[src/rtl/dmem_arbiter_if.sv]
// Bus bundle between two requesters, the arbiter and a single-port data memory.
// Handshake: a requester raises req (with we/addr/wdata) and the arbiter samples it in IDLE;
// gnt marks the one cycle the memory is driven for it, done pulses the cycle after, with rdata valid.
interface dmem_arbiter_if;
  logic        init_start;
  logic        init_busy;
  logic        m0_req;
  logic        m0_we;
  logic [31:0] m0_addr;
  logic [31:0] m0_wdata;
  logic        m0_gnt;
  logic        m0_done;
  logic [31:0] m0_rdata;
  logic        m1_req;
  logic        m1_we;
  logic [31:0] m1_addr;
  logic [31:0] m1_wdata;
  logic        m1_gnt;
  logic        m1_done;
  logic [31:0] m1_rdata;
  logic        mem_we;
  logic [31:0] mem_addr;
  logic [31:0] mem_wdata;
  logic [31:0] mem_rdata;

  modport slave (
    input  init_start, m0_req, m0_we, m0_addr, m0_wdata,
           m1_req, m1_we, m1_addr, m1_wdata, mem_rdata,
    output init_busy, m0_gnt, m0_done, m0_rdata, m1_gnt, m1_done, m1_rdata,
           mem_we, mem_addr, mem_wdata
  );

  modport master (
    output init_start, m0_req, m0_we, m0_addr, m0_wdata,
           m1_req, m1_we, m1_addr, m1_wdata, mem_rdata,
    input  init_busy, m0_gnt, m0_done, m0_rdata, m1_gnt, m1_done, m1_rdata,
           mem_we, mem_addr, mem_wdata
  );
endinterface

[src/rtl/dmem_arbiter.sv]
// Two-requester round-robin arbiter for a single-port data memory, with a
// zero-fill sweep of the whole memory after reset or on init_start.
module dmem_arbiter #(
  parameter int WORDS = 1024,
  parameter int IDX_W = 10
) (
  input  logic             clk,
  input  logic             reset,
  dmem_arbiter_if.slave    bus,
  output logic [1:0]       o_dbg_state
);

  typedef enum logic [1:0] {S_INIT = 2'd0, S_IDLE = 2'd1, S_ACC = 2'd2} state_t;

  state_t           r_state;
  state_t           w_next;
  logic [IDX_W-1:0] r_idx;
  logic             r_last;
  logic             r_win;
  logic             r_we;
  logic [31:0]      r_addr;
  logic [31:0]      r_wdata;
  logic [31:0]      r_rdata0;
  logic [31:0]      r_rdata1;
  logic             r_done0;
  logic             r_done1;
  logic             w_any;
  logic             w_pick;
  logic             w_idx_last;

  // On a tie the requester that was not granted last wins.
  assign w_any      = bus.m0_req | bus.m1_req;
  assign w_pick     = (bus.m0_req & bus.m1_req) ? ~r_last : bus.m1_req;
  assign w_idx_last = (r_idx == IDX_W'(WORDS - 1));

  always_ff @(posedge clk or negedge reset) begin
    if (!reset) r_state <= S_INIT;
    else        r_state <= w_next;
  end

  always_comb begin
    w_next = r_state;
    case (r_state)
      S_INIT:  if (w_idx_last) w_next = S_IDLE;
      S_IDLE: begin
        if (bus.init_start) w_next = S_INIT;
        else if (w_any)     w_next = S_ACC;
      end
      S_ACC:   w_next = S_IDLE;
      default: w_next = S_INIT;
    endcase
  end

  // The sweep outputs are held off while reset is asserted so the memory is never written in reset.
  always_comb begin
    bus.mem_we    = 1'b0;
    bus.mem_addr  = 32'h0;
    bus.mem_wdata = 32'h0;
    bus.init_busy = 1'b0;
    bus.m0_gnt    = 1'b0;
    bus.m1_gnt    = 1'b0;
    case (r_state)
      S_INIT: begin
        if (reset) begin
          bus.mem_we    = 1'b1;
          bus.mem_addr  = 32'({r_idx, 2'b00});
          bus.init_busy = 1'b1;
        end
      end
      S_ACC: begin
        bus.mem_we    = r_we;
        bus.mem_addr  = r_addr;
        bus.mem_wdata = r_wdata;
        bus.m0_gnt    = ~r_win;
        bus.m1_gnt    = r_win;
      end
      default: ;
    endcase
  end

  always_ff @(posedge clk or negedge reset) begin
    if (!reset) begin
      r_idx    <= '0;
      r_last   <= 1'b1;
      r_win    <= 1'b0;
      r_we     <= 1'b0;
      r_addr   <= 32'h0;
      r_wdata  <= 32'h0;
      r_rdata0 <= 32'h0;
      r_rdata1 <= 32'h0;
      r_done0  <= 1'b0;
      r_done1  <= 1'b0;
    end else begin
      r_done0 <= (r_state == S_ACC) & ~r_win;
      r_done1 <= (r_state == S_ACC) & r_win;
      case (r_state)
        S_INIT: r_idx <= w_idx_last ? '0 : r_idx + IDX_W'(1);
        S_IDLE: begin
          if (!bus.init_start && w_any) begin
            r_win   <= w_pick;
            r_we    <= w_pick ? bus.m1_we    : bus.m0_we;
            r_addr  <= w_pick ? bus.m1_addr  : bus.m0_addr;
            r_wdata <= w_pick ? bus.m1_wdata : bus.m0_wdata;
          end
        end
        S_ACC: begin
          r_last <= r_win;
          if (!r_we) begin
            if (r_win) r_rdata1 <= bus.mem_rdata;
            else       r_rdata0 <= bus.mem_rdata;
          end
        end
        default: ;
      endcase
    end
  end

  assign bus.m0_done  = r_done0;
  assign bus.m1_done  = r_done1;
  assign bus.m0_rdata = r_rdata0;
  assign bus.m1_rdata = r_rdata1;
  assign o_dbg_state  = r_state;

endmodule

[src/flat_wrapper.sv]
// flat-port wrapper written by rule: the top's interface ports become plain ports
module dmem_arbiter_flat 
#(
  parameter int WORDS = 1024,
  parameter int IDX_W = 10
)
  (clk, reset, o_dbg_state, bus_init_start, bus_m0_req, bus_m0_we, bus_m0_addr, bus_m0_wdata, bus_m1_req, bus_m1_we, bus_m1_addr, bus_m1_wdata, bus_mem_rdata, bus_init_busy, bus_m0_gnt, bus_m0_done, bus_m0_rdata, bus_m1_gnt, bus_m1_done, bus_m1_rdata, bus_mem_we, bus_mem_addr, bus_mem_wdata);
  dmem_arbiter_if bus_i ();
  input  logic clk;
  input  logic reset;
  output logic [1:0] o_dbg_state;
  input wire logic [$bits(bus_i.init_start)-1:0] bus_init_start;
  input wire logic [$bits(bus_i.m0_req)-1:0] bus_m0_req;
  input wire logic [$bits(bus_i.m0_we)-1:0] bus_m0_we;
  input wire logic [$bits(bus_i.m0_addr)-1:0] bus_m0_addr;
  input wire logic [$bits(bus_i.m0_wdata)-1:0] bus_m0_wdata;
  input wire logic [$bits(bus_i.m1_req)-1:0] bus_m1_req;
  input wire logic [$bits(bus_i.m1_we)-1:0] bus_m1_we;
  input wire logic [$bits(bus_i.m1_addr)-1:0] bus_m1_addr;
  input wire logic [$bits(bus_i.m1_wdata)-1:0] bus_m1_wdata;
  input wire logic [$bits(bus_i.mem_rdata)-1:0] bus_mem_rdata;
  output wire logic [$bits(bus_i.init_busy)-1:0] bus_init_busy;
  output wire logic [$bits(bus_i.m0_gnt)-1:0] bus_m0_gnt;
  output wire logic [$bits(bus_i.m0_done)-1:0] bus_m0_done;
  output wire logic [$bits(bus_i.m0_rdata)-1:0] bus_m0_rdata;
  output wire logic [$bits(bus_i.m1_gnt)-1:0] bus_m1_gnt;
  output wire logic [$bits(bus_i.m1_done)-1:0] bus_m1_done;
  output wire logic [$bits(bus_i.m1_rdata)-1:0] bus_m1_rdata;
  output wire logic [$bits(bus_i.mem_we)-1:0] bus_mem_we;
  output wire logic [$bits(bus_i.mem_addr)-1:0] bus_mem_addr;
  output wire logic [$bits(bus_i.mem_wdata)-1:0] bus_mem_wdata;
  assign bus_i.init_start = bus_init_start;
  assign bus_i.m0_req = bus_m0_req;
  assign bus_i.m0_we = bus_m0_we;
  assign bus_i.m0_addr = bus_m0_addr;
  assign bus_i.m0_wdata = bus_m0_wdata;
  assign bus_i.m1_req = bus_m1_req;
  assign bus_i.m1_we = bus_m1_we;
  assign bus_i.m1_addr = bus_m1_addr;
  assign bus_i.m1_wdata = bus_m1_wdata;
  assign bus_i.mem_rdata = bus_mem_rdata;
  assign bus_init_busy = bus_i.init_busy;
  assign bus_m0_gnt = bus_i.m0_gnt;
  assign bus_m0_done = bus_i.m0_done;
  assign bus_m0_rdata = bus_i.m0_rdata;
  assign bus_m1_gnt = bus_i.m1_gnt;
  assign bus_m1_done = bus_i.m1_done;
  assign bus_m1_rdata = bus_i.m1_rdata;
  assign bus_mem_we = bus_i.mem_we;
  assign bus_mem_addr = bus_i.mem_addr;
  assign bus_mem_wdata = bus_i.mem_wdata;
  dmem_arbiter #(.WORDS(WORDS), .IDX_W(IDX_W)) u_core (.clk(clk), .reset(reset), .bus(bus_i), .o_dbg_state(o_dbg_state));
endmodule
[config.mk]
export PLATFORM = ihp-sg13g2
export DESIGN_NAME = dmem_arbiter_flat
export DESIGN_NICKNAME = d
export VERILOG_FILES = /design/src/rtl/dmem_arbiter_if.sv /design/src/rtl/dmem_arbiter.sv /design/src/flat_wrapper.sv
export SDC_FILE = /design/constraint.sdc
export NUM_CORES = 1
export LEC_CHECK = 0
export ABC_AREA = 1
export ABC_CLOCK_PERIOD_IN_PS = 1650
export BUFFER_PORTS_ARGS = -buffer_cell sg13g2_buf_4
export CAP_MARGIN = 20
export CORE_MARGIN = 20
export CORE_UTILIZATION = 54
export CTS_BUF_LIST = sg13g2_buf_8
export DETAILED_ROUTE_END_ITERATION = 8
export PLACE_DENSITY = 0.92
export SYNTH_ARGS = -nofsm -noshare
export SYNTH_HDL_FRONTEND = slang
export SYNTH_SLANG_ARGS = --single-unit
export TNS_END_PERCENT = 5
[constraint.sdc]
create_clock -name clk -period 1.65 [get_ports clk]
set_input_delay 0.33 -clock clk [delete_from_list [all_inputs] [get_ports clk]]
set_output_delay 0.33 -clock clk [all_outputs]
set_load 0.01 [all_outputs]
==> out/results.txt, run 1 <==
Crit path max-delay cell type: sg13g2_dfrbpq_1
Initial Util: 0.564
Largest voltage drop on the vdd net: 11.0 mV
Number of flip-flops and latches in the synthesized netlist: 145
Sequential-to-total area share from yosys stat: 0.588
Net Count, Synth: 913
Core box area: 21400 µm²
Max Fclk: 646 MHz
Clock network latency to the later pin of the worst-skew pair: 0.30 ns
Maximum fanout along the worst path: 8
Last weighted congestion value of the routability-driven placer: 0.628
Count of yosys warnings during synthesis: 1
Count of pins on the block boundary: 303
Violations in the final reports: max-fanout violations
Grt total ovfl: 0
PD cells: 789 nW/µm²
DIE AREA: 36000 µm²
# port buffers: 302
Routed via count divided by cell count: 5.92
Final Cell Area: 18000 µm²
Unique cell type count in the Yosys netlist: 22
Placed cell areas: 16800 µm²
Pre-Repair DR Iteration Count: 5
Path category of the worst min-delay check: primary input to flop
Post-layout power: 14.2 mW
Arrival time worst endpoint: 1.22 ns
Nets: 1324
Vias in the first global route: 6841
Nature of the critical path endpoint: output pin
Cell family with the largest share of critical-path delay: buffers and inverters
Max-capacitance violation count: 0
Final setup skew: 0.0116 ns
Clock sink total: 145
Die extent in y: 190 µm
Average size of a mapped cell: 16.2 µm²
Max-slew headroom at the worst pin: 0.890
Count of pins over their slew limit: 0
Routed Metal3 length: 15200 µm
Level count of the clock H-tree: 5
Final Setup Violations: 0
TritonCTS clock tree: built
Max Root-Sink Buffers: 3
First-pass GRT wire length: 53700 µm
Number of antenna repair diodes: 0
Hold violation total from the final report: 0
Worst Path Class, Setup: flop to output pin
Pins over their fanout limit: 1
Final Core Density: 0.841
Transition time at the pin with the least slew margin: 0.276 ns
Wire length reported by the detailed router: 36600 µm
Width of the chip: 190 µm
Ratio of final minimum period to clock period: 0.939
WL Metal2: 19500 µm
Kind of start point of the critical path: flop
Critical path buffer and inverter count: 5
Post-Synthesis Cell Area: 12100 µm²
Standby leakage power: 410 nW
Total via count after detailed routing: 6929
Drt drc: 0
Result of the run: complete, but fails checks
Share of cells above drive strength 1: 0.329
Instance count of the mapped netlist: 746
Required time worst endpoint: 1.32 ns
Clock Tree Root: sg13g2_buf_8
Number of tap cells inserted: 0
DP HPWL: 28600 µm
Hold buffers post-CTS: 0
DR WL/cell: 31.3 µm
Setup repair after global routing missed its margin: false
Metal4 Routed Length: 1790 µm
CTS buffer count: 49
Final period demand of the worst path: 1.55 ns
Post-route antenna net violation count: 0
Clock transition time at the flip-flop clock pins of the worst setup and hold paths: 0.03 ns
Worst path cell trace: inv_1 > nor2_2 > inv_4 > buf_1 > buf_2 > nor2_1 > buf_4
Antenna violations before repair: 0
DR iter-0 viols: 507
Area growth syn-to-layout: 49.1%
Tot GR Track Use: 0.134
Delay contributed by the slowest stage of the critical path: 0.21 ns
Std cell rows: 38
Pin count of the biggest net entering global routing: 17
Setup TNS after final layout: 0 ns
-- synth_stat cells, drive strengths merged --
master	count	area share
nor2b	1	0.0011
o21ai	77	0.058
a22oi	65	0.058
nand3b	1	0.0011
nand2	149	0.090
buf	50	0.047
dfrbpq	145	0.59
nand3	4	0.0030
nor2	62	0.038
a21oi	68	0.051
nor3	5	0.0050
xnor2	8	0.0096
inv	111	0.051
-- state kept, by name, indices dropped and copies added, names as in the netlist --
register and cells:
u_core.bus.m0_done 1, u_core.bus.m0_rdata 32, u_core.bus.m1_done 1, u_core.bus.m1_rdata 32, u_core.o_dbg_state 2, u_core.r_addr 32, u_core.r_idx 10, u_core.r_last 1
u_core.r_wdata 32, u_core.r_we 1, u_core.r_win 1
-- worst register-to-register path, stage delays in order, from the launching register on --
cell and delay (ns):
sg13g2_dfrbpq_1 0.21, sg13g2_inv_1 0.05, sg13g2_nor2_2 0.09, sg13g2_inv_4 0.07
sg13g2_nor2_2 0.13, sg13g2_nand2_1 0.22, sg13g2_buf_4 0.16, sg13g2_buf_2 0.13
sg13g2_o21ai_1 0.18
-- power breakdown --
| group | internal [mW] | switching, mW |
|---|---|---|
| combinational | 1.74 | 1.90 |
| clock | 2.20 | 1.18 |
| sequential | 6.73 | 0.476 |
| total | 10.7 | 3.56 |
-- metrics by stage --
| stage | hold WS (ns) | std cells | setup slack, ns |
|---|---|---|---|
| after floorplan | 0.270 | 746 | 0.593 |
| after global placement | 0.280 | 1105 | 0.349 |
| after detailed placement | 0.286 | 1105 | 0.249 |
| after CTS | 0.190 | 1169 | 0.00144 |
| after global routing | 0.181 | 1170 | 0.00639 |
| final | 0.205 | 1170 | 0.101 |
-- final timing paths --
check,startpoint,end,slack [ns],depth (start not counted)
hold / removal,bus_m1_wdata[21],u_core.r_wdata[21]$_DFFE_PN0P_,0.20,3
setup / recovery,u_core.o_dbg_state[1]$_DFFE_PN0P_,bus_mem_wdata[8],0.10,7
max in group asynchronous,reset,u_core.bus.m0_rdata[9]$_DFFE_PN0P_,0.62,4
min in group asynchronous,reset,u_core.r_wdata[23]$_DFFE_PN0P_,0.27,1
hold reg to reg,u_core.bus.m1_rdata[25]$_DFFE_PN0P_,u_core.bus.m1_rdata[25]$_DFFE_PN0P_,0.29,2
setup reg to reg,u_core.o_dbg_state[1]$_DFFE_PN0P_,u_core.bus.m0_rdata[19]$_DFFE_PN0P_,0.26,8
-- layout make-up --
type	count	area [µm²]
Sequential cell	145	7100
Timing Repair Buffer	410	5260
Multi-Input combinational cell	440	3820
Fill cell	711	3420
Clock buffer	49	1160
Inverter	111	611
Clock inverter	15	81.6
-- placed cells by master, fill, tap and decap left out, types with 3 or more instances in the layout --
cell type and n:
sg13g2_buf_4 311, sg13g2_nand2_1 146, sg13g2_dfrbpq_1 145, sg13g2_inv_1 124, sg13g2_buf_1 85, sg13g2_o21ai_1 77, sg13g2_a21oi_1 67, sg13g2_a22oi_1 65
sg13g2_nor2_1 60, sg13g2_buf_8 49, sg13g2_buf_2 14, sg13g2_xnor2_1 8, sg13g2_nand3_1 4, sg13g2_nand2_2 3, sg13g2_nor3_1 3
-- routing by layer --
layer | part of all wire | GRT usage | up-vias
Metal4 | 0.049 | 0.00409 | 10
Metal2 | 0.53 | 0.357 | 3267
Metal3 | 0.42 | 0.194 | 283
Metal5 | 0.0032 | 0 | -
Metal1 | - | - | 3369
-- kinds of logic (layout without fill, tap and decap cells) --
| family | Yosys count | after routing | synth area share |
|---|---|---|---|
| flops | 145 | 145 | 0.588 |
| buf+inv | 161 | 585 | 0.0971 |
| compound gates | 210 | 210 | 0.168 |
| xor+xnor | 8 | 8 | 0.00960 |
| simple gates | 222 | 222 | 0.138 |
-- repair_timing --
item | 4_1_cts | 5_1_grt
pin swaps | 0 | 1
setup buffers | 0 | 1
gates resized for setup | 1 | 2
setup endpoints to repair | 1 | 42
No activity file was read; power rests on OpenSTA's default activity.
==> run 2: changes to the inputs <==
--- a/config.mk
+++ b/config.mk
@@ -9,6 +9,7 @@
 export ABC_CLOCK_PERIOD_IN_PS = 1650
 export BUFFER_PORTS_ARGS = -buffer_cell sg13g2_buf_4
 export CAP_MARGIN = 20
+export CORE_ASPECT_RATIO = 1.25
 export CORE_MARGIN = 20
 export CORE_UTILIZATION = 54
 export CTS_BUF_LIST = sg13g2_buf_8
==> run 2 against run 1 <==
The run still ends with max-fanout violations unresolved. Die area is 0.21% higher. Clock skew is 0.0049 ns lower. Clock power hardly changed. Critical path type unchanged.
==> out/results.txt, run 2 (same netlist as run 1, synthesis figures left out) <==
DP HPWL: 27300 µm
Maximum fanout along the worst path: 7
PD cells: 785 nW/µm²
Max-capacitance violation count: 0
First-pass GRT wire length: 52800 µm
Arrival time worst endpoint: 1.22 ns
DR iter-0 viols: 618
Register share of total power: 0.510
Clock Tree Root: sg13g2_buf_8
Setup repair after global routing missed its margin: false
Violations in the final reports: max-fanout violations
TritonCTS clock tree: built
Tot GR Track Use: 0.132
Hold violation total from the final report: 0
Final period demand of the worst path: 1.55 ns
Area growth syn-to-layout: 49.0%
Number of antenna repair diodes: 0
Fraction of power consumed by the clock network: 0.237
Std cell rows: 43
Initial Util: 0.558
Nets: 1328
Number of cell instances on the worst register-to-register path: 7
Number of tap cells inserted: 0
Net load switching power: 3.49 mW
Most common cell after layout, fill and taps aside: sg13g2_buf_4
Clock transition time at the flip-flop clock pins of the worst setup and hold paths: 0.03 ns
Max Root-Sink Buffers: 3
CTS buffer count: 49
Ratio of final minimum period to clock period: 0.937
Grt total ovfl: 0
Width of the chip: 174 µm
Source of the worst register-to-register timing path: u_core.o_dbg_state[0]$_DFFE_PN0P_
Die extent in y: 207 µm
Clock sink total: 145
Worst reg-to-reg setup slack: 0.25 ns
Share of cells above drive strength 1: 0.324
Total via count after detailed routing: 6939
Worst Hold End: u_core.r_wdata[19]$_DFFE_PN0P_
Standby leakage power: 432 nW
Vias in the first global route: 6786
Path category of the worst min-delay check: primary input to flop
Post-layout power: 14.1 mW
Last weighted congestion value of the routability-driven placer: 0.629
Count of pins on the block boundary: 303
Endpoint of the lowest-slack register-to-register path: u_core.r_addr[20]$_DFFE_PN0P_
DR WL/cell: 30.4 µm
Pins over their fanout limit: 1
Worst Path Class, Setup: flop to output pin
Nature of the critical path endpoint: output pin
Launch instance of the worst min-delay path: bus_m1_wdata[19]
Cell-internal power: 10.7 mW
Drt drc: 0
Routed via count divided by cell count: 5.91
Setup TNS after final layout: 0 ns
Pin count of the biggest net entering global routing: 17
Kind of start point of the critical path: flop
# port buffers: 302
Hold buffers post-CTS: 0
Final Setup Violations: 0
Max-slew headroom at the worst pin: 0.821
Most frequent cells in the layout: sg13g2_buf_4, sg13g2_nand2_1, sg13g2_dfrbpq_1
Level count of the clock H-tree: 5
Wire length reported by the detailed router: 35700 µm
Max Fclk: 647 MHz
Number of instances on the worst hold path: 3
Count of pins over their slew limit: 0
Sw Share: 0.247
Required time worst endpoint: 1.32 ns
Post-route antenna net violation count: 0
Gate power share: 0.253
Pre-Repair DR Iteration Count: 4
Result of the run: complete, but fails checks
Antenna violations before repair: 0
DIE AREA: 36000 µm²
Largest voltage drop on the vdd net: 13.7 mV
Transition time at the pin with the least slew margin: 0.449 ns
Final setup skew: 0.00663 ns
Clock network latency to the later pin of the worst-skew pair: 0.30 ns
Core box area: 21700 µm²
==> run 2: cell types whose count changed in the layout (fill, tap and decap cells not counted) <==
| cell | previous run | this run |
|---|---|---|
| sg13g2_buf_1 | 85 | 95 |
| sg13g2_buf_2 | 14 | 13 |
| sg13g2_buf_4 | 311 | 306 |
| sg13g2_dfrbpq_1 | 145 | 144 |
| sg13g2_dfrbpq_2 | 0 | 1 |
==> run 2: layout make-up <==
class	instances	area [µm²]
clock buffers	49	1160
flip-flops and latches	145	7110
multi-input cells	440	3820
repair buffers	414	5250
fillers	708	3670
clock inverters	15	81.6
inverters	111	611
==> run 2: power by group through the flow <==
stage          logic (mW)  clock network, mW  registers (mW)
6_report             3.58               3.36            7.21
2_1_floorplan        1.42                  0            7.21
3_5_place_dp         3.48                  0            7.20
5_1_grt              3.89               3.52            7.30
4_1_cts              3.57               3.35            7.21
3_3_place_gp         3.35                  0            7.15
==> run 2: per-layer routing <==
layer,GRT usage,up-vias,wire (µm)
Metal2,0.346,3212,17900
Metal5,0,-,9
Metal1,-,3382,-
Metal3,0.195,343,15500
Metal4,0.00836,2,2300
==> run 2: timing repair <==
item / 4_1_cts / 5_1_grt
pin swaps: 1 / 0
gates resized for setup: 1 / 5
setup buffers: 1 / 0
setup endpoints to repair: 18 / 16
==> run 2: worst max path at each step <==
stage                                 startpoint                             to  cells past startpoint
3_3_place_gp                          bus_m0_req  u_core.r_addr[19]$_DFFE_PN0P_                      6
3_5_place_dp                      bus_init_start  u_core.r_addr[19]$_DFFE_PN0P_                      7
2_1_floorplan  u_core.o_dbg_state[0]$_DFFE_PN0P_               bus_mem_addr[10]                      6
6_report       u_core.o_dbg_state[1]$_DFFE_PN0P_              bus_mem_wdata[11]                      7
5_1_grt        u_core.o_dbg_state[1]$_DFFE_PN0P_              bus_mem_wdata[23]                      7
4_1_cts        u_core.o_dbg_state[1]$_DFFE_PN0P_              bus_mem_wdata[11]                      7
==> run 2: critical path, cell delays in order, from the launching register on <==
cell	delay, ns
sg13g2_dfrbpq_2	0.21
sg13g2_inv_1	0.05
sg13g2_nor2_2	0.09
sg13g2_inv_4	0.07
sg13g2_buf_2	0.14
sg13g2_buf_2	0.13
sg13g2_nor2_1	0.11
sg13g2_buf_4	0.13
==> run 2: metrics by stage <==
stage	util	instances	instance area, µm²	setup WS [ns]	hold slack [ns]
CTS	0.830	1174	18000	0.0231	0.189
floorplan	-	746	12100	0.593	0.270
finish	0.831	1174	18000	0.104	0.202
global route	0.831	1174	18000	0.0296	0.178
detailed placement	0.773	1109	16800	0.205	0.284
global placement	0.773	1109	16800	0.255	0.280
